### src/rtl/anc_pipeline_sequencer.sv
// anc_pipeline_sequencer: steps LP -> CS -> (LMS) -> FIR once per ambient sample,
// with a one-deep pending sample, per-stage timeout abort and sticky overrun/timeout flags.
module anc_pipeline_sequencer #(
  parameter int unsigned TIMEOUT_CYCLES = 4095
) (
  input  logic        clk_in,
  input  logic        rst_n_in,
  input  logic        sample_ready_in,
  input  logic        adapt_en_in,
  input  logic        clear_flags_in,
  input  logic        lp_done_in,
  input  logic        cs_done_in,
  input  logic        lms_done_in,
  input  logic        fir_done_in,
  output logic        lp_start_out,
  output logic        cs_start_out,
  output logic        lms_start_out,
  output logic        fir_start_out,
  output logic        busy_out,
  output logic        frame_done_out,
  output logic        overrun_out,
  output logic        timeout_out,
  output logic [2:0]  stage_out,
  output logic [15:0] frame_count_out
);
  typedef enum logic [2:0] {IDLE = 3'd0, LP = 3'd1, CS = 3'd2, LMS = 3'd3, FIR = 3'd4, DONE = 3'd5} state_t;
  state_t      state;
  logic [15:0] cnt;
  logic        pending, in_stage, first, stage_done, accept, tmo, start_frame;
  assign in_stage    = state inside {LP, CS, LMS, FIR};
  assign first       = cnt == 16'd0;
  assign stage_done  = (state == LP)  ? lp_done_in  :
                       (state == CS)  ? cs_done_in  :
                       (state == LMS) ? lms_done_in :
                       (state == FIR) ? fir_done_in : 1'b0;
  // A done in the start cycle is ignored; a done in the timeout cycle still wins.
  assign accept      = in_stage && !first && stage_done;
  assign tmo         = in_stage && !accept && cnt == 16'(TIMEOUT_CYCLES - 1);
  assign start_frame = pending || sample_ready_in;
  assign lp_start_out   = first && state == LP;
  assign cs_start_out   = first && state == CS;
  assign lms_start_out  = first && state == LMS;
  assign fir_start_out  = first && state == FIR;
  assign busy_out       = state != IDLE;
  assign frame_done_out = state == DONE;
  assign stage_out      = state;
  always_ff @(posedge clk_in or negedge rst_n_in) begin
    if (!rst_n_in) begin
      state           <= IDLE;
      cnt             <= '0;
      pending         <= 1'b0;
      overrun_out     <= 1'b0;
      timeout_out     <= 1'b0;
      frame_count_out <= '0;
    end else begin
      if (tmo) state <= IDLE;
      else
        case (state)
          IDLE:    state <= start_frame ? LP : IDLE;
          LP:      if (accept) state <= CS;
          CS:      if (accept) state <= adapt_en_in ? LMS : FIR;
          LMS:     if (accept) state <= FIR;
          FIR:     if (accept) state <= DONE;
          DONE:    state <= start_frame ? LP : IDLE;
          default: state <= IDLE;
        endcase
      cnt <= (in_stage && !accept && !tmo) ? cnt + 16'd1 : 16'd0;
      // Entering LP from IDLE/DONE consumes pending; a coincident sample becomes the new pending one.
      if (state == IDLE || state == DONE) pending <= pending && sample_ready_in;
      else if (sample_ready_in) pending <= 1'b1;
      overrun_out     <= (in_stage && sample_ready_in && pending) || (overrun_out && !clear_flags_in);
      timeout_out     <= tmo || (timeout_out && !clear_flags_in);
      frame_count_out <= frame_count_out + {15'd0, state == DONE};
    end
  end
endmodule

### config.mk
export PLATFORM = ihp-sg13g2
export DESIGN_NAME = anc_pipeline_sequencer
export DESIGN_NICKNAME = d
export VERILOG_FILES = /design/src/rtl/anc_pipeline_sequencer.sv
export SDC_FILE = /design/constraint.sdc
export NUM_CORES = 1
export LEC_CHECK = 0
export BUFFER_PORTS_ARGS = -buffer_cell sg13g2_buf_2
export CAP_MARGIN = 0
export CORE_MARGIN = 20
export CORE_UTILIZATION = 53
export CTS_BUF_LIST = sg13g2_buf_4 sg13g2_buf_8 sg13g2_buf_16
export CTS_CLUSTER_SIZE = 5
export DETAILED_ROUTE_END_ITERATION = 8
export HOLD_SLACK_MARGIN = 0.06
export PLACE_DENSITY = 0.77
export SYNTH_ARGS = -nofsm -noshare
export SYNTH_HDL_FRONTEND = slang
export SYNTH_SLANG_ARGS = --single-unit
### constraint.sdc
create_clock -name clk_in -period 3.4 [get_ports clk_in]
set_input_delay 0.34 -clock clk_in [delete_from_list [all_inputs] [get_ports clk_in]]
set_output_delay 0.34 -clock clk_in [all_outputs]
set_load 0.02 [all_outputs]
==> results of run 1 <==
[routing by layer]
| metal | GRT usage | part of all wire | vias up |
|---|---|---|---|
| Metal3 | 0.0926 | 0.47 | 10 |
| Metal2 | 0.126 | 0.52 | 600 |
| Metal5 | 0 | 0 | - |
| Metal4 | 0 | 0.0099 | 0 |
| Metal1 | - | - | 770 |
[cell usage after synthesis]
cell             instances  share of area
sg13g2_nand4_1           7          0.022
sg13g2_dfrbpq_1         38           0.53
sg13g2_nor2b_1           3         0.0077
sg13g2_nand2_1          12          0.025
sg13g2_buf_16            2          0.026
sg13g2_buf_8             2          0.013
sg13g2_buf_4             2         0.0082
sg13g2_nand2b_1          7          0.018
sg13g2_o21ai_1           5          0.013
sg13g2_xor2_1           13          0.053
sg13g2_xnor2_1          19          0.078
sg13g2_nand3b_1          5          0.018
sg13g2_nor3_2            1         0.0046
sg13g2_a22oi_1           1         0.0031
sg13g2_mux2_2            1         0.0056
sg13g2_and3_1            3          0.011
sg13g2_a21oi_1           4          0.010
sg13g2_and4_1            2         0.0082
sg13g2_nor2_1           23          0.047
sg13g2_nor2_2            1         0.0031
sg13g2_and2_1            5          0.013
sg13g2_inv_1             6         0.0092
sg13g2_a21o_1            2         0.0072
sg13g2_or4_1             1         0.0041
sg13g2_nor3_1            7          0.018
sg13g2_nor4_1            6          0.018
sg13g2_mux2_1            1         0.0051
sg13g2_nand3_1          10          0.026
[metrics by stage]
step / instances / util / hold WS, ps
after detailed placement: 228 / 0.614 / 275
after global routing: 239 / 0.637 / 298
after global placement: 228 / 0.614 / 269
after CTS: 239 / 0.637 / 286
after floorplan: 189 / - / 283
final: 239 / 0.637 / 279
[layout make-up]
| class | count | area, um^2 | share of cell area |
|---|---|---|---|
| Multi-Input combinational cell | 139 | 1480 | 0.379 |
| Inverter | 6 | 32.7 | 0.00836 |
| Timing Repair Buffer | 45 | 390 | 0.0999 |
| Sequential cell | 38 | 1860 | 0.477 |
| Clock inverter | 2 | 10.9 | 0.00279 |
| Clock buffer | 9 | 131 | 0.0335 |
[cells by family (layout without fill, tap and decap cells)]
family | count (synthesis) | count (layout) | synth area share
and+or+nand+nor | 93 | 93 | 0.242
buffers and inverters | 12 | 62 | 0.0564
muxes | 2 | 2 | 0.0108
DFF | 38 | 38 | 0.526
AOI/OAI and AO/OA | 12 | 12 | 0.0333
xor gates and xnor gates | 32 | 32 | 0.131
[flip-flops by register name, summed over array words and instances, names as in the netlist]
signal and count:
cnt 16, frame_count_out 16, stage_out 3, overrun_out 1, pending 1, timeout_out 1
[critical path: cells and delay by family (launching register included)]
kind	cells	cell delay, ps
buf+inv	1	140
simple gates	4	600
flops	1	240
[power groups by stage]
| stage | clock, mW | combinational [mW] | sequential (mW) |
|---|---|---|---|
| after floorplan | 0 | 0.302 | 0.742 |
| after global placement | 0 | 0.333 | 0.729 |
| after detailed placement | 0 | 0.335 | 0.729 |
| after CTS | 0.197 | 0.337 | 0.723 |
| after global routing | 0.216 | 0.372 | 0.727 |
| final | 0.192 | 0.333 | 0.723 |
[worst max path at each step]
| stage | to | slack [ps] | cells past startpoint |
|---|---|---|---|
| after detailed placement | frame_count_out[15] | 1980 | 5 |
| after floorplan | frame_count_out[15] | 2100 | 7 |
| after global placement | frame_count_out[15] | 2010 | 5 |
| after CTS | cs_start_out | 1860 | 5 |
| after global routing | cs_start_out | 1680 | 5 |
| final | cs_start_out | 1870 | 5 |
==> metrics.log, run 1 <==
INFO  metric run_status = finished clean
INFO  metric i_o_pin_cnt = 36
INFO  metric setup_violations = 0
INFO  metric power.total = 1.25 mW
INFO  metric p_seq_frac = 0.579
INFO  metric clk_transition_reported_paths = 40 ps
INFO  metric power.leakage = 160 nW
INFO  metric tapCellCount = 0
INFO  metric hold_path_depth = 1
INFO  metric finalMaxSlewViolations = 0
INFO  metric setup_tns = 0 ps
INFO  metric routedWlPerCell = 22.5 um
INFO  metric path_cells = nor4_1 > and3_1 > nand2_1 > nor4_1 > buf_2
INFO  metric sequential_cell_area_fraction_in_the_yosys_report = 0.526
INFO  metric cellInternalPower = 923 uW
INFO  metric syn2layout_area_growth = 10.3%
INFO  metric cts_setup_buffers = 0
INFO  metric detailed_place_hpwl = 4.15 mm
INFO  metric metal2Wirelength = 2.79 mm
INFO  metric grt_antenna_before_repair = 0
INFO  metric syn_inst = 189
INFO  metric post-route-cell-area = 3900 um^2
INFO  metric vdd.ir_drop.worst = 0.00153 V
INFO  metric preCtsSetupSlack = 1980 ps
INFO  metric cpPeakStageDelay = 240 ps
INFO  metric endpoint_kind = output pin
INFO  metric postSynthAreaPerCell = 18.7 um^2
INFO  metric routed-wl-metal4 = 53 um
INFO  metric core = 6130 um^2
INFO  metric via_count_of_the_first_global_routing_pass = 1434
INFO  metric starting_density = 0.577
INFO  metric clock_tree_from_tritoncts = built
INFO  metric leading_cell_type_in_the_layout_fill_and_taps_excluded = sg13g2_dfrbpq_1
INFO  metric worst-endpoint-arrival = 1190 ps
INFO  metric mostFrequentLayoutCells = 38 x sg13g2_dfrbpq_1, 35 x sg13g2_buf_2, 23 x sg13g2_nor2_1
INFO  metric clk_root_buffer_cell = sg13g2_buf_4
INFO  metric fin_skew = 3.73 ps
INFO  metric synth_fp_nets = 198
INFO  metric rsz0062_at_grt = false
INFO  metric post_synth_instance_area = 3540 um^2
INFO  metric yosys_warnings = 1
INFO  metric tightestPinTransition = 352 ps
INFO  metric post_cts_hold_buffer_count = 0
INFO  metric hold_sp = frame_count_out[15]
INFO  metric cp-start-kind = register
INFO  metric drcViolationCount = 0
INFO  metric die_height = 122 um
INFO  metric final_net_count = 248
INFO  metric fraction_of_power_consumed_by_the_clock_network = 0.154
INFO  metric drive_gt1_frac = 0.197
INFO  metric overflow = 0
INFO  metric reg2reg_from = stage_out[2]
INFO  metric drt_iter0_drc = 47
INFO  metric io_buffers = 35
INFO  metric classification_of_the_worst_slack_hold_path = register to register
INFO  metric worst-r2r-setup-slack = 1970 ps
INFO  metric vias_per_cell = 5.77
INFO  metric metal3_length = 2.53 mm
INFO  metric grt.total_usage = 0.0538
INFO  metric combinational_share_of_power = 0.267
INFO  metric grt_max_degree = 9
INFO  metric wirelength = 5.37 mm
INFO  metric worst-setup-path-type = register to output pin
INFO  metric max_fanout_violation_count = 0
INFO  metric critPathMostFrequentCell = sg13g2_nor4_1
INFO  metric ff2ff_path_depth = 5
INFO  metric placer_congestion_estimate = 0.488
INFO  metric worst-endpoint-required = 3060 ps
INFO  metric max_cap_viol_count = 0
INFO  metric insertedDiodeCount = 0
INFO  metric drt_first_pass_iters = 4
INFO  metric min_to = frame_count_out[15]
INFO  metric cts_repair_resized_insts = 0
INFO  metric worstSetupStartpoint = cnt[9]
INFO  metric power.share.switching = 0.260
INFO  metric number_of_fill_cells_in_the_layout = 303
INFO  metric worst_r2r_endpoint = frame_count_out[15]
INFO  metric routed-via-count = 1380
INFO  metric fin_crit = 1530 ps
INFO  metric clkSinkCount = 38
INFO  metric fmax = 652 MHz
INFO  metric dieWidth = 122 um
INFO  metric placed_cell_area = 3760 um^2
INFO  metric crit_path_top_delay_cell = sg13g2_dfrbpq_1
INFO  metric timing.slew.headroom = 0.860
INFO  metric antenna_violating_nets_post_route = 0
INFO  metric grt_first_pass_wirelength = 8.65 mm
INFO  metric htree_levels = 3
INFO  metric floorplan.die_area = 14800 um^2
INFO  metric final_hold_violating_endpoints = 0
INFO  metric critPathMaxFanout = 6
INFO  metric net_switching = 325 uW
INFO  metric placement_rows = 20
INFO  metric cts_max_path_bufs = 2
INFO  metric cts_made_buffers = 9
INFO  metric worst_setup_slack_after_layout = 1870 ps
INFO  metric final.period_utilization = 0.451
INFO  metric ys_types = 28
INFO  metric power.density_cell_area = 320 nW/um^2
INFO  metric insertion_delay = 220 ps
INFO  metric synth.ff_latch_count = 38
(Power assumes the default switching activity.)
==> run 2, diff against run 1 <==
==> constraint.sdc (replaced) <==
create_clock -name clk_in -period 1.5 [get_ports clk_in]
set_input_delay 0.15 -clock clk_in [delete_from_list [all_inputs] [get_ports clk_in]]
set_output_delay 0.15 -clock clk_in [all_outputs]
set_load 0.02 [all_outputs]
==> run 2 against run 1 <==
  * Final area increased by 0.98%
  * Routed wire length increased by 3.7%
  * Power increased by 130%
  * Largest cell class unchanged
  * Largest power group unchanged
  * Critical endpoint is now lms_start_out
==> metrics.log, run 2 (synthesis results as in run 1) <==
INFO  metric clkSinkCount = 38
INFO  metric tightestPinTransition = 316 ps
INFO  metric worstPathBufferInverterCount = 1
INFO  metric worst_setup_slack_after_layout = 169 ps
INFO  metric setup_tns = 0 ps
INFO  metric final_hold_violating_endpoints = 0
INFO  metric clk_transition_reported_paths = 40 ps
INFO  metric cts_made_buffers = 9
INFO  metric i_o_pin_cnt = 36
INFO  metric fmax = 751 MHz
INFO  metric cpPeakStageDelay = 230 ps
INFO  metric worst-r2r-setup-slack = 190 ps
INFO  metric final.period_utilization = 0.887
INFO  metric max_fanout_violation_count = 0
INFO  metric vias_per_cell = 5.75
INFO  metric drt_first_pass_iters = 4
INFO  metric routedWlPerCell = 23.0 um
INFO  metric path_cells = nor4_1 > and3_1 > nand2_2 > nor3_1 > buf_2
INFO  metric drive_gt1_frac = 0.207
INFO  metric hold_path_depth = 3
INFO  metric worst-setup-path-type = register to output pin
INFO  metric run_status = finished clean
INFO  metric grt_antenna_before_repair = 0
INFO  metric power.leakage = 157 nW
INFO  metric clk_root_buffer_cell = sg13g2_buf_4
INFO  metric leading_cell_type_in_the_layout_fill_and_taps_excluded = sg13g2_dfrbpq_1
INFO  metric io_buffers = 35
INFO  metric insertion_delay = 220 ps
INFO  metric placement_rows = 20
INFO  metric htree_levels = 3
INFO  metric overflow = 0
INFO  metric mostFrequentLayoutCells = 38 x sg13g2_dfrbpq_1, 36 x sg13g2_buf_2, 23 x sg13g2_nor2_1
INFO  metric worstSetupStartpoint = cnt[9]
INFO  metric clock_tree_from_tritoncts = built
INFO  metric drt_iter0_drc = 48
INFO  metric number_of_fill_cells_in_the_layout = 311
INFO  metric setup_violations = 0
INFO  metric antenna_violating_nets_post_route = 0
INFO  metric syn2layout_area_growth = 11.4%
INFO  metric finalMaxSlewViolations = 0
INFO  metric critical_path_depth = 5
INFO  metric power.density_cell_area = 724 nW/um^2
INFO  metric placer_congestion_estimate = 0.476
INFO  metric grt_max_degree = 9
INFO  metric worst-endpoint-arrival = 1180 ps
INFO  metric via_count_of_the_first_global_routing_pass = 1509
INFO  metric grt.total_usage = 0.0554
INFO  metric endpoint_kind = output pin
INFO  metric wirelength = 5.57 mm
INFO  metric worst_r2r_endpoint = cnt[7]
INFO  metric die_height = 122 um
INFO  metric fin_crit = 1330 ps
INFO  metric routed-via-count = 1391
INFO  metric timing.slew.headroom = 0.874
INFO  metric core = 6130 um^2
INFO  metric vdd.ir_drop.worst = 0.00559 V
INFO  metric placed_cell_area = 3780 um^2
INFO  metric cp-start-kind = register
INFO  metric tapCellCount = 0
INFO  metric critPathMaxFanout = 6
INFO  metric ff2ff_path_depth = 6
INFO  metric cts_max_path_bufs = 2
INFO  metric crit_path_top_delay_cell = sg13g2_dfrbpq_1
INFO  metric rsz0062_at_grt = false
INFO  metric cts_setup_buffers = 0
INFO  metric worst-endpoint-required = 1350 ps
INFO  metric grt_first_pass_wirelength = 9.09 mm
INFO  metric floorplan.die_area = 14800 um^2
INFO  metric reg2reg_from = cnt[12]
INFO  metric preCtsSetupSlack = 193 ps
INFO  metric power.total = 2.86 mW
INFO  metric post-route-cell-area = 3940 um^2
INFO  metric classification_of_the_worst_slack_hold_path = input pin to register
INFO  metric path_delay_family = simple AND/OR/NAND/NOR gates
INFO  metric max_cap_viol_count = 0
INFO  metric crit_path_end = lms_start_out
INFO  metric detailed_place_hpwl = 4.34 mm
INFO  metric final_net_count = 251
INFO  metric fin_skew = 3.74 ps
INFO  metric dieWidth = 122 um
INFO  metric starting_density = 0.577
INFO  metric utilization_after_layout = 0.643
INFO  metric insertedDiodeCount = 0
INFO  metric drcViolationCount = 0
==> run 2: changes by cell type in the layout (fill, tap and decap cells not counted) <==
cell / before / now
sg13g2_buf_1: 10 / 12
sg13g2_buf_2: 35 / 36
sg13g2_nand2_1: 12 / 11
sg13g2_nand2_2: 0 / 1
sg13g2_nor4_1: 6 / 5
sg13g2_nor4_2: 0 / 1
==> run 2: routing by layer <==
layer | global-route usage | wire [um]
Metal5 | 0 | 0
Metal4 | 0 | 61
Metal3 | 0.0879 | 2570
Metal2 | 0.140 | 2940
==> run 2: cell type report <==
cell class | count | area (um^2) | share of cell area
repair buffers | 48 | 414 | 0.105
multi-input cells | 139 | 1490 | 0.379
flip-flops and latches | 38 | 1860 | 0.472
clock inverters | 2 | 10.9 | 0.00276
clock buffers | 9 | 131 | 0.0331
inverters | 6 | 32.7 | 0.00828
==> run 2: how the worst min path moves through the flow <==
stage	start	end	slack, ps
floorplan	rst_n_in	cnt[0]	250
global placement	frame_count_out[15]	frame_count_out[15]	270
detailed placement	frame_count_out[15]	frame_count_out[15]	270
CTS	rst_n_in	cnt[12]	120
global route	clear_flags_in	overrun_out	100
finish	clear_flags_in	overrun_out	120
==> run 2: worst min-delay path, stage by stage <==
cell and delay, ps:
sg13g2_buf_2 60, sg13g2_nor2b_1 30, sg13g2_a21o_1 70
==> run 2: stage by stage <==
stage                     hold slack (ps)  cells
after floorplan                       247    189
after global placement                269    231
after detailed placement              274    231
after CTS                             116    242
after global routing                  103    242
final                                 124    242
==> run 2: where the power goes <==
part	internal [mW]	switching (mW)
registers	1.55	0.0799
clock network	0.224	0.220
logic	0.331	0.452
==> run 2: timing repair <==
action	CTS	global route
hold endpoints to repair	0	0
hold buffers	0	0
resized for setup	0	3
endpoints found under the setup margin	0	2
==> run 3, diff against run 2 <==
--- a/config.mk
+++ b/config.mk
@@ -14,6 +14,7 @@
 export DETAILED_ROUTE_END_ITERATION = 8
 export HOLD_SLACK_MARGIN = 0.06
 export PLACE_DENSITY = 0.77
+export REMOVE_ABC_BUFFERS = 1
 export SYNTH_ARGS = -nofsm -noshare
 export SYNTH_HDL_FRONTEND = slang
 export SYNTH_SLANG_ARGS = --single-unit
==> run 3 against run 2 <==
  * Routed wire length shrank 0.39%
  * Core utilization is 0.12 points lower
  * Hold slack got worse by 9.1 ps
  * Register-to-register slack about the same
  * Critical path depth is the same
  * Sequential power about the same
  * Die area stayed put
  * Clock skew is 2.9 ps higher
  * Final cell count increased by 0.41%
  * Largest power group unchanged
  * Count of clock-buffer cells in the layout stayed put
  * Power is 0.25% lower
  * Global-route usage hardly changed
  * Highest routed layer unchanged
==> metrics.log, run 3 (synthesis results as in run 1) <==
INFO  metric insertedDiodeCount = 0
INFO  metric max_fanout_violation_count = 0
INFO  metric dieWidth = 122 um
INFO  metric utilization_after_layout = 0.642
INFO  metric i_o_pin_cnt = 36
INFO  metric critPathMostFrequentCell = sg13g2_nor4_1
INFO  metric rsz0062_at_grt = false
INFO  metric final_hold_violating_endpoints = 0
INFO  metric wirelength = 5.55 mm
INFO  metric preCtsSetupSlack = 225 ps
INFO  metric routed-via-count = 1381
INFO  metric power.leakage = 156 nW
INFO  metric drive_gt1_frac = 0.198
INFO  metric fraction_of_power_consumed_by_the_clock_network = 0.157
INFO  metric drt_first_pass_iters = 3
INFO  metric fmax = 744 MHz
INFO  metric grt.total_usage = 0.0552
INFO  metric tightestPinTransition = 349 ps
INFO  metric setup_violations = 0
INFO  metric cts_made_buffers = 9
INFO  metric cpPeakStageDelay = 220 ps
INFO  metric starting_density = 0.577
INFO  metric vdd.ir_drop.worst = 0.00714 V
INFO  metric clk_root_buffer_cell = sg13g2_buf_4
INFO  metric floorplan.die_area = 14800 um^2
INFO  metric critPathMaxFanout = 5
INFO  metric clk_transition_reported_paths = 40 ps
INFO  metric power.share.switching = 0.262
INFO  metric detailed_place_hpwl = 4.28 mm
INFO  metric vias_per_cell = 5.68
INFO  metric endpoint_kind = output pin
INFO  metric leading_cell_type_in_the_layout_fill_and_taps_excluded = sg13g2_dfrbpq_1
INFO  metric net_switching = 745 uW
INFO  metric grt_antenna_before_repair = 0
INFO  metric cellInternalPower = 2.10 mW
INFO  metric htree_levels = 3
INFO  metric io_buffers = 35
INFO  metric run_status = finished clean
INFO  metric worst_setup_slack_after_layout = 157 ps
INFO  metric core = 6130 um^2
INFO  metric dpl.cell_count = 232
INFO  metric cts_max_path_bufs = 2
INFO  metric grt_max_degree = 9
INFO  metric clock_tree_from_tritoncts = built
INFO  metric p_seq_frac = 0.576
INFO  metric worst-endpoint-arrival = 1190 ps
INFO  metric power.density_cell_area = 724 nW/um^2
INFO  metric fin_crit = 1340 ps
INFO  metric insertion_delay = 230 ps
INFO  metric die_height = 122 um
INFO  metric fin_skew = 6.69 ps
INFO  metric worst-setup-path-type = register to output pin
INFO  metric finalMaxSlewViolations = 0
INFO  metric worst-endpoint-required = 1350 ps
INFO  metric cts_setup_buffers = 0
INFO  metric grt_first_pass_wirelength = 8.80 mm
INFO  metric post_cts_hold_buffer_count = 0
INFO  metric combinational_share_of_power = 0.267
INFO  metric drcViolationCount = 0
INFO  metric cts_repair_resized_insts = 0
INFO  metric final_net_count = 252
INFO  metric classification_of_the_worst_slack_hold_path = input pin to register
INFO  metric clkSinkCount = 38
INFO  metric syn2layout_area_growth = 11.2%
INFO  metric overflow = 0
INFO  metric tapCellCount = 0
INFO  metric post_layout_nonfiller_instances = 243
INFO  metric final.hold.worst_slack = 114 ps
INFO  metric timing.slew.headroom = 0.861
INFO  metric antenna_violating_nets_post_route = 0
INFO  metric drt_iter0_drc = 57
INFO  metric via_count_of_the_first_global_routing_pass = 1424
INFO  metric mostFrequentLayoutCells = 38 x sg13g2_dfrbpq_1, 36 x sg13g2_buf_2, 23 x sg13g2_nor2_1
INFO  metric max_cap_viol_count = 0
INFO  metric routedWlPerCell = 22.8 um
INFO  metric placement_rows = 20
INFO  metric final.period_utilization = 0.896
INFO  metric crit_path_top_delay_cell = sg13g2_dfrbpq_1
INFO  metric placer_congestion_estimate = 0.464
INFO  metric cp-start-kind = register
INFO  metric path_cells = nor4_1 > nor2b_1 > nand2_1 > nor4_1 > buf_2
INFO  metric setup_tns = 0 ps
[run 3: cell types whose count changed in the layout (fill, tap and decap cells not counted)]
cell            previous run  this run
sg13g2_nor4_2              1         0
sg13g2_buf_1              12        13
sg13g2_nand2_1            11        12
sg13g2_nor4_1              5         6
sg13g2_nand2_2             1         0
[run 3: metrics by stage]
step                      total power, mW  area (um^2)
after floorplan                      2.14         3370
after global placement               2.42         3790
after detailed placement             2.42         3790
after CTS                            2.87         3940
after global routing                 2.98         3940
final                                2.85         3940
[run 3: worst paths after layout]
kind                                startpoint             endpoint  slack, ps  cells after the start
setup / recovery                       cnt[12]         cs_start_out        160                      5
min in group asynchronous             rst_n_in               cnt[0]        130                      1
hold / removal                  clear_flags_in          overrun_out        110                      3
max in group asynchronous             rst_n_in  frame_count_out[15]        900                      3
setup reg to reg                       cnt[12]              cnt[12]        180                      6
hold reg to reg            frame_count_out[15]  frame_count_out[15]        280                      1
[run 3: area by class of cell]
| type | count | area [um^2] |
|---|---|---|
| Clock buffer | 9 | 131 |
| Clock inverter | 2 | 10.9 |
| Fill cell | 315 | 2200 |
| Inverter | 6 | 32.7 |
| Multi-Input combinational cell | 139 | 1480 |
| Sequential cell | 38 | 1860 |
| Timing Repair Buffer | 49 | 421 |
[run 3: critical path, delay by kind of cell (launching register included)]
kind,cells,cell delay (ps)
simple gates,4,600
buf+inv,1,140
flops,1,220
[run 3: routing by layer]
layer | wire length (um) | GRT usage
Metal2 | 3270 | 0.143
Metal3 | 2240 | 0.0852
Metal4 | 36 | 0
Metal5 | 0 | 0
[run 3: power by group through the flow]
stage | sequential, mW | combinational, mW | clock (mW)
after floorplan | 1.70 | 0.434 | 0
after global placement | 1.66 | 0.766 | 0
after detailed placement | 1.66 | 0.761 | 0
after CTS | 1.64 | 0.766 | 0.464
after global routing | 1.66 | 0.830 | 0.499
final | 1.64 | 0.760 | 0.447
